[config.mk]
export PLATFORM = asap7
export DESIGN_NAME = bios_program_loader_flat
export DESIGN_NICKNAME = d
export VERILOG_FILES = /design/src/rtl/bios_program_loader_pkg.sv /design/src/rtl/bios_program_loader_if.sv /design/src/rtl/bios_program_loader.sv /design/src/flat_wrapper.sv
export SDC_FILE = /design/constraint.sdc
export NUM_CORES = 1
export LEC_CHECK = 0
export ABC_CLOCK_PERIOD_IN_PS = 800
export BUFFER_PORTS_ARGS = -buffer_cell BUFx2_ASAP7_75t_R
export CORE_AREA = 1 1 15 15.2
export CORNER = TC
export DETAILED_ROUTE_END_ITERATION = 7
export DIE_AREA = 0 0 16 16.2
export HOLD_SLACK_MARGIN = 10.0
export PLACE_DENSITY_LB_ADDON = 0.12
export SLEW_MARGIN = 20
export SYNTH_ARGS = -nofsm -noshare
export SYNTH_HDL_FRONTEND = slang
export SYNTH_SLANG_ARGS = --single-unit
[constraint.sdc]
# times in ps, capacitances in fF
create_clock -name clk -period 800 [get_ports clk]
set_input_delay 120 -clock clk [delete_from_list [all_inputs] [get_ports clk]]
set_output_delay 120 -clock clk [all_outputs]
set_load 10 [all_outputs]
[src/rtl/bios_program_loader_pkg.sv]
// Shared constants and state encoding for the BIOS program loader.
package bios_program_loader_pkg;

    // Instruction word layout
    localparam int unsigned DATA_WIDTH   = 32;
    localparam int unsigned ADDR_WIDTH   = 10;
    localparam int unsigned OPCODE_MSB   = 31;
    localparam int unsigned OPCODE_LSB   = 26;
    localparam int unsigned OPCODE_WIDTH = OPCODE_MSB - OPCODE_LSB + 1;

    localparam logic [OPCODE_WIDTH-1:0] HALT_OPCODE = 6'b011101;

    // Loader sequencing states
    typedef enum logic [2:0] {
        IDLE    = 3'd0,
        HEADER  = 3'd1,
        LOAD    = 3'd2,
        HANDOFF = 3'd3,
        LOADED  = 3'd4
    } loader_state_e;

endpackage

[src/rtl/bios_program_loader_if.sv]
// Stream input and instruction-memory write port of the loader.
interface bios_program_loader_if #(
    parameter int unsigned DATA_WIDTH = bios_program_loader_pkg::DATA_WIDTH,
    parameter int unsigned ADDR_WIDTH = bios_program_loader_pkg::ADDR_WIDTH
);
    logic                  in_valid;
    logic                  in_ready;
    logic [DATA_WIDTH-1:0] in_data;
    logic                  mem_wr_en;
    logic [ADDR_WIDTH-1:0] mem_addr;
    logic [DATA_WIDTH-1:0] mem_wr_data;

    // Host side: supplies the stream, observes the memory writes
    modport master (
        output in_valid, in_data,
        input  in_ready, mem_wr_en, mem_addr, mem_wr_data
    );

    // Loader side
    modport slave (
        input  in_valid, in_data,
        output in_ready, mem_wr_en, mem_addr, mem_wr_data
    );
endinterface

[src/rtl/bios_program_loader.sv]
// Accepts a length-prefixed program stream, writes it into instruction
// memory, then pulses the core reset to hand execution over.
module bios_program_loader #(
    parameter int unsigned DATA_WIDTH  = bios_program_loader_pkg::DATA_WIDTH,
    parameter int unsigned ADDR_WIDTH  = bios_program_loader_pkg::ADDR_WIDTH,
    parameter int unsigned BASE_ADDR   = 0,
    parameter logic [5:0]  HALT_OPCODE = bios_program_loader_pkg::HALT_OPCODE
) (
    input  logic                  clk,
    input  logic                  rst,
    input  logic                  start,
    bios_program_loader_if.slave  bus,
    output logic                  cpu_rst,
    output logic                  busy,
    output logic                  loaded,
    output logic                  overflow_err
);
    import bios_program_loader_pkg::*;

    localparam int unsigned REM_WIDTH = ADDR_WIDTH + 1;
    localparam logic [63:0] CAPACITY  = 64'(1) << ADDR_WIDTH;

    loader_state_e          state_q, state_d;
    logic [ADDR_WIDTH-1:0]  addr_q, addr_d;
    logic [REM_WIDTH-1:0]   rem_q, rem_d;
    logic                   wr_en_q, wr_en_d;
    logic [ADDR_WIDTH-1:0]  wr_addr_q, wr_addr_d;
    logic [DATA_WIDTH-1:0]  wr_data_q, wr_data_d;
    logic                   ovf_q, ovf_d;
    logic                   cpu_rst_q, busy_q, loaded_q;

    logic                   in_ready_c;
    logic                   xfer_c;
    logic                   halt_c;

    // Stream is accepted only while waiting for the header or program words
    assign in_ready_c = (state_q == HEADER) || (state_q == LOAD);
    assign xfer_c     = bus.in_valid && in_ready_c;
    assign halt_c     = bus.in_data[OPCODE_MSB:OPCODE_LSB] == HALT_OPCODE;

    // Next-state, counters and write-stage inputs
    always_comb begin
        state_d   = state_q;
        addr_d    = addr_q;
        rem_d     = rem_q;
        wr_en_d   = 1'b0;
        wr_addr_d = wr_addr_q;
        wr_data_d = wr_data_q;
        ovf_d     = ovf_q;

        unique case (state_q)
            IDLE: begin
                if (start) begin
                    state_d = HEADER;
                    ovf_d   = 1'b0;
                end
            end
            HEADER: begin
                if (xfer_c) begin
                    if (bus.in_data == '0) begin
                        state_d = HANDOFF;
                    end else if (64'(bus.in_data) > CAPACITY) begin
                        state_d = IDLE;
                        ovf_d   = 1'b1;
                    end else begin
                        state_d = LOAD;
                        rem_d   = REM_WIDTH'(bus.in_data);
                        addr_d  = ADDR_WIDTH'(BASE_ADDR);
                    end
                end
            end
            LOAD: begin
                if (xfer_c) begin
                    wr_en_d   = 1'b1;
                    wr_addr_d = addr_q;
                    wr_data_d = bus.in_data;
                    addr_d    = addr_q + ADDR_WIDTH'(1);
                    rem_d     = rem_q - REM_WIDTH'(1);
                    if ((rem_q == REM_WIDTH'(1)) || halt_c) begin
                        state_d = HANDOFF;
                    end
                end
            end
            HANDOFF: begin
                state_d = LOADED;
            end
            LOADED: begin
                if (start) begin
                    state_d = HEADER;
                    ovf_d   = 1'b0;
                end
            end
            default: begin
                state_d = IDLE;
            end
        endcase
    end

    // State, counters and registered outputs
    always_ff @(posedge clk) begin
        if (rst) begin
            state_q   <= IDLE;
            addr_q    <= '0;
            rem_q     <= '0;
            wr_en_q   <= 1'b0;
            wr_addr_q <= '0;
            wr_data_q <= '0;
            ovf_q     <= 1'b0;
            cpu_rst_q <= 1'b0;
            busy_q    <= 1'b0;
            loaded_q  <= 1'b0;
        end else begin
            state_q   <= state_d;
            addr_q    <= addr_d;
            rem_q     <= rem_d;
            wr_en_q   <= wr_en_d;
            wr_addr_q <= wr_addr_d;
            wr_data_q <= wr_data_d;
            ovf_q     <= ovf_d;
            cpu_rst_q <= (state_d == HANDOFF);
            busy_q    <= (state_d == HEADER) || (state_d == LOAD) || (state_d == HANDOFF);
            loaded_q  <= (state_d == LOADED);
        end
    end

    assign bus.in_ready    = in_ready_c;
    assign bus.mem_wr_en   = wr_en_q;
    assign bus.mem_addr    = wr_addr_q;
    assign bus.mem_wr_data = wr_data_q;
    assign cpu_rst         = cpu_rst_q;
    assign busy            = busy_q;
    assign loaded          = loaded_q;
    assign overflow_err    = ovf_q;

endmodule

[src/flat_wrapper.sv]
// flat-port wrapper written by rule: the top's interface ports become plain ports
module bios_program_loader_flat import bios_program_loader_pkg::*;
#(
    parameter int unsigned DATA_WIDTH  = bios_program_loader_pkg::DATA_WIDTH,
    parameter int unsigned ADDR_WIDTH  = bios_program_loader_pkg::ADDR_WIDTH,
    parameter int unsigned BASE_ADDR   = 0,
    parameter logic [5:0]  HALT_OPCODE = bios_program_loader_pkg::HALT_OPCODE
)
  (clk, rst, start, cpu_rst, busy, loaded, overflow_err, bus_in_valid, bus_in_data, bus_in_ready, bus_mem_wr_en, bus_mem_addr, bus_mem_wr_data);
  bios_program_loader_if #(.DATA_WIDTH(DATA_WIDTH), .ADDR_WIDTH(ADDR_WIDTH)) bus_i ();
  input  logic clk;
  input  logic rst;
  input  logic start;
  output logic cpu_rst;
  output logic busy;
  output logic loaded;
  output logic overflow_err;
  input wire logic [$bits(bus_i.in_valid)-1:0] bus_in_valid;
  input wire logic [$bits(bus_i.in_data)-1:0] bus_in_data;
  output wire logic [$bits(bus_i.in_ready)-1:0] bus_in_ready;
  output wire logic [$bits(bus_i.mem_wr_en)-1:0] bus_mem_wr_en;
  output wire logic [$bits(bus_i.mem_addr)-1:0] bus_mem_addr;
  output wire logic [$bits(bus_i.mem_wr_data)-1:0] bus_mem_wr_data;
  assign bus_i.in_valid = bus_in_valid;
  assign bus_i.in_data = bus_in_data;
  assign bus_in_ready = bus_i.in_ready;
  assign bus_mem_wr_en = bus_i.mem_wr_en;
  assign bus_mem_addr = bus_i.mem_addr;
  assign bus_mem_wr_data = bus_i.mem_wr_data;
  bios_program_loader #(.DATA_WIDTH(DATA_WIDTH), .ADDR_WIDTH(ADDR_WIDTH), .BASE_ADDR(BASE_ADDR), .HALT_OPCODE(HALT_OPCODE)) u_core (.clk(clk), .rst(rst), .start(start), .bus(bus_i), .cpu_rst(cpu_rst), .busy(busy), .loaded(loaded), .overflow_err(overflow_err));
endmodule
==> impl_metrics.ini, run 1 <==
[outcome]
status = completed

[yosys]
ys_warn_count = 1
ys_types = 23
synthesis.nets = 421
syn_inst = 385
yosysSeqAreaShare = 0.427
syn_avg_cell_area_sq_um = 0.124
ys_ff_latch = 70
synth_area_sq_um = 47.8

[clock_network]
ctsHoldBuffers = 0
cts_sinks = 70
post_cts_resized = 0
h-tree-depth = 3
cts_setup_buffers = 0
path_clk_slew_ps = 24
cts_tree = built
clk_path_buf_depth = 2
clkLatencyLatePin_ps = 63
clock-root-buffer = BUFx4
numCtsBuffers = 9

[timing]
fin_crit_sh = 0.576
worst_hold_slack_ps = 56.7
relSlewSlack = 0.299
worstMarginPinSlew_ps = 224
setup_viol = 0
period_needed_ps = 461
fmax_ghz = 2.17
fin_ws_ps = 339
rsz0062_at_grt = no
fin_skew_ps = 3.50
tns_ps = 0
drv_slew = 0
hold_viol = 0

[final_layout]
num-fill-cells = 959
fin_nets = 495
drive_above_1_share = 0.353
diodes = 0
fin_cells = 568
final_common_cell = BUFx2
final_cell_mix = BUFx2, INVx1, DFFHQNx1
regArea_sq_um = 20.4
area_growth_pct = 19.8
fin_area_sq_um = 57.3
multiInputGateArea_sq_um = 22.5
fin_util = 0.293

[worst_hold_path]
hp-class = flip-flop to flip-flop

[place]
dp_hpwl_um = 832
gp_congestion = 0.547
portBuffers = 83
dp.cells = 552
placed_cell_area_sq_um = 55.4
place_ws_ps = 333

[worst_setup_path]
crit_path_start_kind = flip-flop
crit_fanout = 21
crit_type = flip-flop to output port
end_kind = output port
worstPathArrival_ps = 341
required_ps = 680

[global_route]
grt_max_degree = 61
busiest_layer = M2
gr-usage-m2 = 0.118
grt_use_m3 = 0.105
grt_pass1_vias = 3387
gr-total-overflow = 0
grtUsagem4 = 0.0166
grt.total_usage = 0.0548
grt_pass1_wl_um = 1780

[pwr]
static-leakage-power_nw = 53.8
vdd_drop_max_uv = 823
fin_total_pwr_uw = 202
cellPowerDensity_mw_per_mm2 = 3520

[detailed_routing]
wl_m2_um = 481
viasPerCell = 6.28
drcViolationCount = 0
vias = 3569
route.m3.wl_um = 545
drtAntennaViolNets = 0
wl_per_cell_um = 2.03
drt-total-wl_um = 1150
drtIter0Drc = 60
dr.pass1.iters = 3
dr_wl_m4_um = 56

[floorplan]
fp.dieH_um = 16.2
die_w_um = 16
rows = 52
start_util = 0.244
boundaryPins = 84
die-area_sq_um = 259
core_area_sq_um = 196

[flow_run]
maxCapViolations = 0
-- registers in the layout, indices dropped and copies added, names as in the netlist --
register                count
u_core.overflow_err         1
u_core.bus.mem_wr_en        1
u_core.rem_q               11
u_core.state_q              2
u_core.busy                 1
u_core.bus.mem_addr        10
u_core.loaded               1
u_core.bus.mem_wr_data     32
u_core.addr_q              10
u_core.cpu_rst              1
-- logic make-up after synthesis --
| kind of cell | after synthesis | share of synthesized area |
|---|---|---|
| flip-flops | 70 | 0.427 |
| AND/OR/NAND/NOR | 116 | 0.222 |
| AO/OA/AOI/OAI | 104 | 0.248 |
| buffers and inverters | 95 | 0.103 |
-- Yosys cell counts, drive strengths merged --
library cell	count	area [sq um]
INV	72	3.15
DFFHQN	70	20.4
NAND2	48	4.20
OA211	45	5.25
BUF	23	1.78
AO21	16	1.40
AND3	13	1.14
OR3	13	1.14
OAI21	12	1.40
OR4	12	1.22
AOI21	11	1.28
NOR2	9	0.787
OA21	9	0.919
AO32	7	0.816
AND4	5	0.510
OR5	5	0.583
AND2	4	0.350
OR2	4	0.350
AND5	3	0.350
AOI221	3	0.612
AOI211	1	0.175
-- path summary, 6_finish.rpt --
| kind | end | from | cells after the start | slack [ps] |
|---|---|---|---|---|
| max | bus_in_ready | u_core.state_q[0] | 4 | 339 |
| min | u_core.addr_q[9] | u_core.addr_q[9] | 1 | 57 |
| min reg2reg | u_core.addr_q[9] | u_core.addr_q[9] | 1 | 57 |
| max reg2reg | u_core.rem_q[6] | u_core.state_q[1] | 6 | 395 |
-- cell type report --
| class | instances | share of cell area |
|---|---|---|
| multi-input cells | 220 | 0.392 |
| repair buffers | 86 | 0.110 |
| flip-flops and latches | 70 | 0.356 |
| inverters | 72 | 0.0550 |
| clock inverters | 1 | 0.00127 |
| clock buffers | 15 | 0.0321 |
| well taps | 104 | 0.0529 |
-- power breakdown --
group,switching (mW),internal [mW]
logic,0.00993,0.00648
registers,0.00102,0.104
clock network,0.0378,0.0420
total,0.0487,0.153
-- per-layer routing --
| metal | vias to the layer above | share of wire |
|---|---|---|
| M7 | - | 0 |
| M4 | 69 | 0.049 |
| M6 | 0 | 0 |
| M1 | 1465 | - |
| M2 | 1890 | 0.42 |
| M5 | 0 | 0.059 |
| M3 | 145 | 0.47 |
-- critical path, stage by stage, from the launching register on --
cell	delay, ps
DFFHQNx1	70
INVx1	25
OR3x1	94
NAND2x1	40
BUFx2	45
(Power assumes the default switching activity.)
==> run 2, diff against run 1 <==
ABC_CLOCK_PERIOD_IN_PS = 400   (was 800)
clock period = 400 ps   (was 800 ps; I/O delays follow)
==> run 2 against run 1 <==
Against the previous run: routed wire length is 1.3% higher; utilization is 0.53 points higher; worst setup slack got worse by 300 ps; clock skew grew 1.5 ps; clock-buffer cell count shrank 2; combinational power grew 110%; worst hold slack got worse by 37 ps; non-clock buffer count increased by 6; critical path type unchanged; highest routed layer unchanged.
==> impl_metrics.ini, run 2 (synthesis gave the netlist of run 1 again) <==
[worst_setup_path]
required_ps = 340
reg2regPathDepth = 7
r2r-start = u_core.loaded
worstPathArrival_ps = 297
cp-startpoint = u_core.state_q[0]
crit_type = flip-flop to output port
slowest_delay_ps = 71
crit_path_start_kind = flip-flop
path_cells = INVx1 -> OR3x1 -> NAND2x1 -> BUFx2
slowest_stage = DFFHQNx1
worst-path-stages = 4
r2r-end = u_core.addr_q[2]
crit_fanout = 10
path_buf_inv = 2
end_kind = output port
reg2reg_slack_ps = 64
crit_family = simple AND/OR/NAND/NOR gates

[worst_hold_path]
hp-class = primary input to flip-flop
min_path_cells = 2
min-delay-start = bus_in_data[27]
min_to = u_core.bus.mem_wr_data[27]

[pwr]
intPower_uw = 330
switching_power_uw = 102
cellPowerDensity_mw_per_mm2 = 7410
switching_share = 0.237
p_comb_frac = 0.078
vdd_drop_max_uv = 1880
p_clk_frac = 0.435
fin_total_pwr_uw = 432
p_seq_frac = 0.487
static-leakage-power_nw = 55.8

[place]
gp_congestion = 0.551
portBuffers = 83
dp.cells = 558
dp_hpwl_um = 856

[global_route]
gr-total-overflow = 0
grt_max_degree = 60
grt.total_usage = 0.0557
grt_pass1_wl_um = 1810
grt_pass1_vias = 3474

[clock_network]
ctsHoldBuffers = 0
h-tree-depth = 3
path_clk_slew_ps = 25
cts_tree = built
clk_path_buf_depth = 2
clock-root-buffer = BUFx4
numCtsBuffers = 9
cts_setup_buffers = 0
cts_sinks = 70
clkLatencyLatePin_ps = 64
post_cts_resized = 0

[timing]
fin_skew_ps = 4.96
period_needed_ps = 357
rsz0062_at_grt = no
tns_ps = 0
relSlewSlack = 0.448
worst_hold_slack_ps = 20.1
fmax_ghz = 2.80
hold_viol = 0
fin_crit_sh = 0.893
worstMarginPinSlew_ps = 177
drv_slew = 0
setup_viol = 0

[detailed_routing]
drcViolationCount = 0
wl_per_cell_um = 2.04
wl_m2_um = 477
route.m3.wl_um = 556
dr.pass1.iters = 3
drt-total-wl_um = 1170
drtAntennaViolNets = 0
vias = 3656
dr_wl_m4_um = 62
viasPerCell = 6.38
drtIter0Drc = 96
dr.max_layer_used = M5

[final_layout]
final_common_cell = BUFx2
largest_reg_flops = 32
area_growth_pct = 22.0
fin_nets = 501
fin_util = 0.298
drive_above_1_share = 0.360
multiInputGateArea_sq_um = 22.5
fin_cells = 573
regArea_sq_um = 20.4
num-fill-cells = 961
final_cell_mix = BUFx2, INVx1, DFFHQNx1
diodes = 0

[outcome]
status = completed

[floorplan]
rows = 52
fp.dieH_um = 16.2
start_util = 0.244
core_area_sq_um = 196
boundaryPins = 84
die_w_um = 16
die-area_sq_um = 259

[flow_run]
maxCapViolations = 0
run 2: layer usage:
layer | vias up | GRT usage
M1 | 1476 | -
M2 | 1960 | 0.117
M3 | 149 | 0.108
M4 | 71 | 0.0179
M5 | 0 | 0.0294
M6 | 0 | 0
M7 | - | 0
run 2: worst max-delay path by stage:
stage | to | slack [ps]
final | bus_in_ready | 43
after CTS | bus_in_ready | 38
after detailed placement | u_core.addr_q[2] | 24
after global placement | u_core.addr_q[2] | 28
after global routing | bus_in_ready | 25
after floorplan | u_core.addr_q[2] | 53
run 2: area by class of cell:
| class | count | area share |
|---|---|---|
| multi-input cells | 220 | 0.385 |
| flip-flops and latches | 70 | 0.350 |
| repair buffers | 92 | 0.119 |
| inverters | 72 | 0.0540 |
| well taps | 104 | 0.0520 |
| clock buffers | 13 | 0.0362 |
| clock inverters | 2 | 0.00325 |
run 2: metrics by stage:
stage	setup WS, ps	area (sq um)
3_3_place_gp	28.5	56.0
2_1_floorplan	52.8	47.8
4_1_cts	37.6	58.3
6_report	42.9	58.3
3_5_place_dp	24.5	56.0
5_1_grt	24.5	58.3
run 2: power groups by stage:
stage	clock network [mW]	logic [mW]	registers, mW
2_1_floorplan	0	0.0221	0.219
3_3_place_gp	0	0.0343	0.219
3_5_place_dp	0	0.0342	0.219
4_1_cts	0.191	0.0343	0.210
5_1_grt	0.198	0.0359	0.211
6_report	0.188	0.0339	0.210
==> run 3, diff against run 2 <==
REMOVE_ABC_BUFFERS = 1   (was default)
==> run 3 against run 2 <==
Against the previous run: flip-flop and latch count unchanged; highest routed layer unchanged; largest power group unchanged; critical endpoint unchanged; clock skew down 1.1 ps; sequential power about the same.
==> impl_metrics.ini, run 3 (synthesis gave the netlist of run 1 again) <==
[timing]
hold_viol = 0
worst_hold_slack_ps = 24.0
rsz0062_at_grt = no
drv_slew = 0
worstMarginPinSlew_ps = 179
fin_crit_sh = 0.941
period_needed_ps = 376
relSlewSlack = 0.441
fmax_ghz = 2.66
setup_viol = 0
fin_skew_ps = 3.89

[place]
gp_congestion = 0.514
portBuffers = 83
dp_hpwl_um = 806

[clock_network]
clock-root-buffer = BUFx4
ctsHoldBuffers = 0
path_clk_slew_ps = 22
clkLatencyLatePin_ps = 63
clk_path_buf_depth = 2
numCtsBuffers = 9
cts_setup_buffers = 0
cts_tree = built
post_cts_resized = 0
h-tree-depth = 3
cts_sinks = 70

[floorplan]
die-area_sq_um = 259
boundaryPins = 84
die_w_um = 16
fp.dieH_um = 16.2
core_area_sq_um = 196
rows = 52
start_util = 0.244

[outcome]
status = completed

[detailed_routing]
viasPerCell = 6.27
vias = 3576
drtIter0Drc = 94
drcViolationCount = 0
drtAntennaViolNets = 0
dr.pass1.iters = 4
wl_per_cell_um = 1.97
drt-total-wl_um = 1120

[final_layout]
final_common_cell = BUFx2
fin_nets = 500
area_growth_pct = 20.2
largest_reg_flops = 32
diodes = 0
final_cell_mix = BUFx2, INVx1, DFFHQNx1
num-fill-cells = 996
drive_above_1_share = 0.356

[global_route]
grt_max_degree = 60
grt.total_usage = 0.0533
grt_pass1_vias = 3429
gr-total-overflow = 0
grt_pass1_wl_um = 1740

[pwr]
cellPowerDensity_mw_per_mm2 = 6670
fin_total_pwr_uw = 383
vdd_drop_max_uv = 1830
static-leakage-power_nw = 54.5

[flow_run]
maxCapViolations = 0

[worst_setup_path]
reg2reg_slack_ps = 57
crit_type = flip-flop to output port
required_ps = 340
crit_fanout = 14
crit_path_start_kind = flip-flop
end_kind = output port
worstPathArrival_ps = 316

[worst_hold_path]
hp-class = primary input to flip-flop
-- run 3: changes by cell type in the layout (fill, tap and decap cells not counted) --
cell	previous run	this run
BUFx24	2	0
INVx6	1	0
BUFx4f	1	2
INVx3	1	0
BUFx10	1	2
BUFx3	7	6
-- run 3: worst max-delay path, stage by stage (launching register included) --
cell and delay, ps:
DFFHQNx1 72, INVx1 26, OR3x1 74, NAND2x1 31, BUFx2 43
-- run 3: cell type report --
class / count / area [sq um] / share of cell area
clock buffer: 13 / 1.56 / 0.0271
timing repair buffer: 91 / 6.87 / 0.119
inverter: 72 / 3.15 / 0.0548
sequential: 70 / 20.4 / 0.355
multi-input combinational: 220 / 22.5 / 0.391
tap: 104 / 3.03 / 0.0527
-- run 3: worst paths after layout --
check	end	depth (start not counted)	from
max	bus_in_ready	4	u_core.state_q[0]
min	u_core.bus.mem_wr_data[27]	2	bus_in_data[27]
max reg2reg	u_core.addr_q[2]	7	u_core.state_q[1]
min reg2reg	u_core.addr_q[9]	1	u_core.addr_q[9]
-- run 3: stage by stage --
step | TNS (ps) | instances | instance area [sq um] | setup WS (ps) | utilization
floorplan | -510 | 362 | 46.0 | -67.0 | -
global placement | 0 | 557 | 55.9 | 24.7 | 0.286
detailed placement | 0 | 557 | 55.9 | 22.5 | 0.286
CTS | 0 | 570 | 57.5 | 22.2 | 0.294
global route | 0 | 570 | 57.5 | 9.84 | 0.294
finish | 0 | 570 | 57.5 | 23.7 | 0.294
-- run 3: power breakdown --
part	switching (mW)	leakage [nW]	internal, mW
clock	0.0687	1.96	0.0704
combinational	0.0199	37.2	0.0135
sequential	0.00207	15.3	0.209
-- run 3: layer usage --
| layer | vias to the layer above | share of wire | wire length, um | track usage |
|---|---|---|---|---|
| M7 | - | 0 | 0 | 0 |
| M6 | 0 | 0 | 0 | 0 |
| M5 | 0 | 0.037 | 42 | 0.0185 |
| M4 | 47 | 0.062 | 69 | 0.0230 |
| M3 | 154 | 0.43 | 480 | 0.0933 |
| M2 | 1903 | 0.47 | 528 | 0.127 |
| M1 | 1472 | - | - | - |
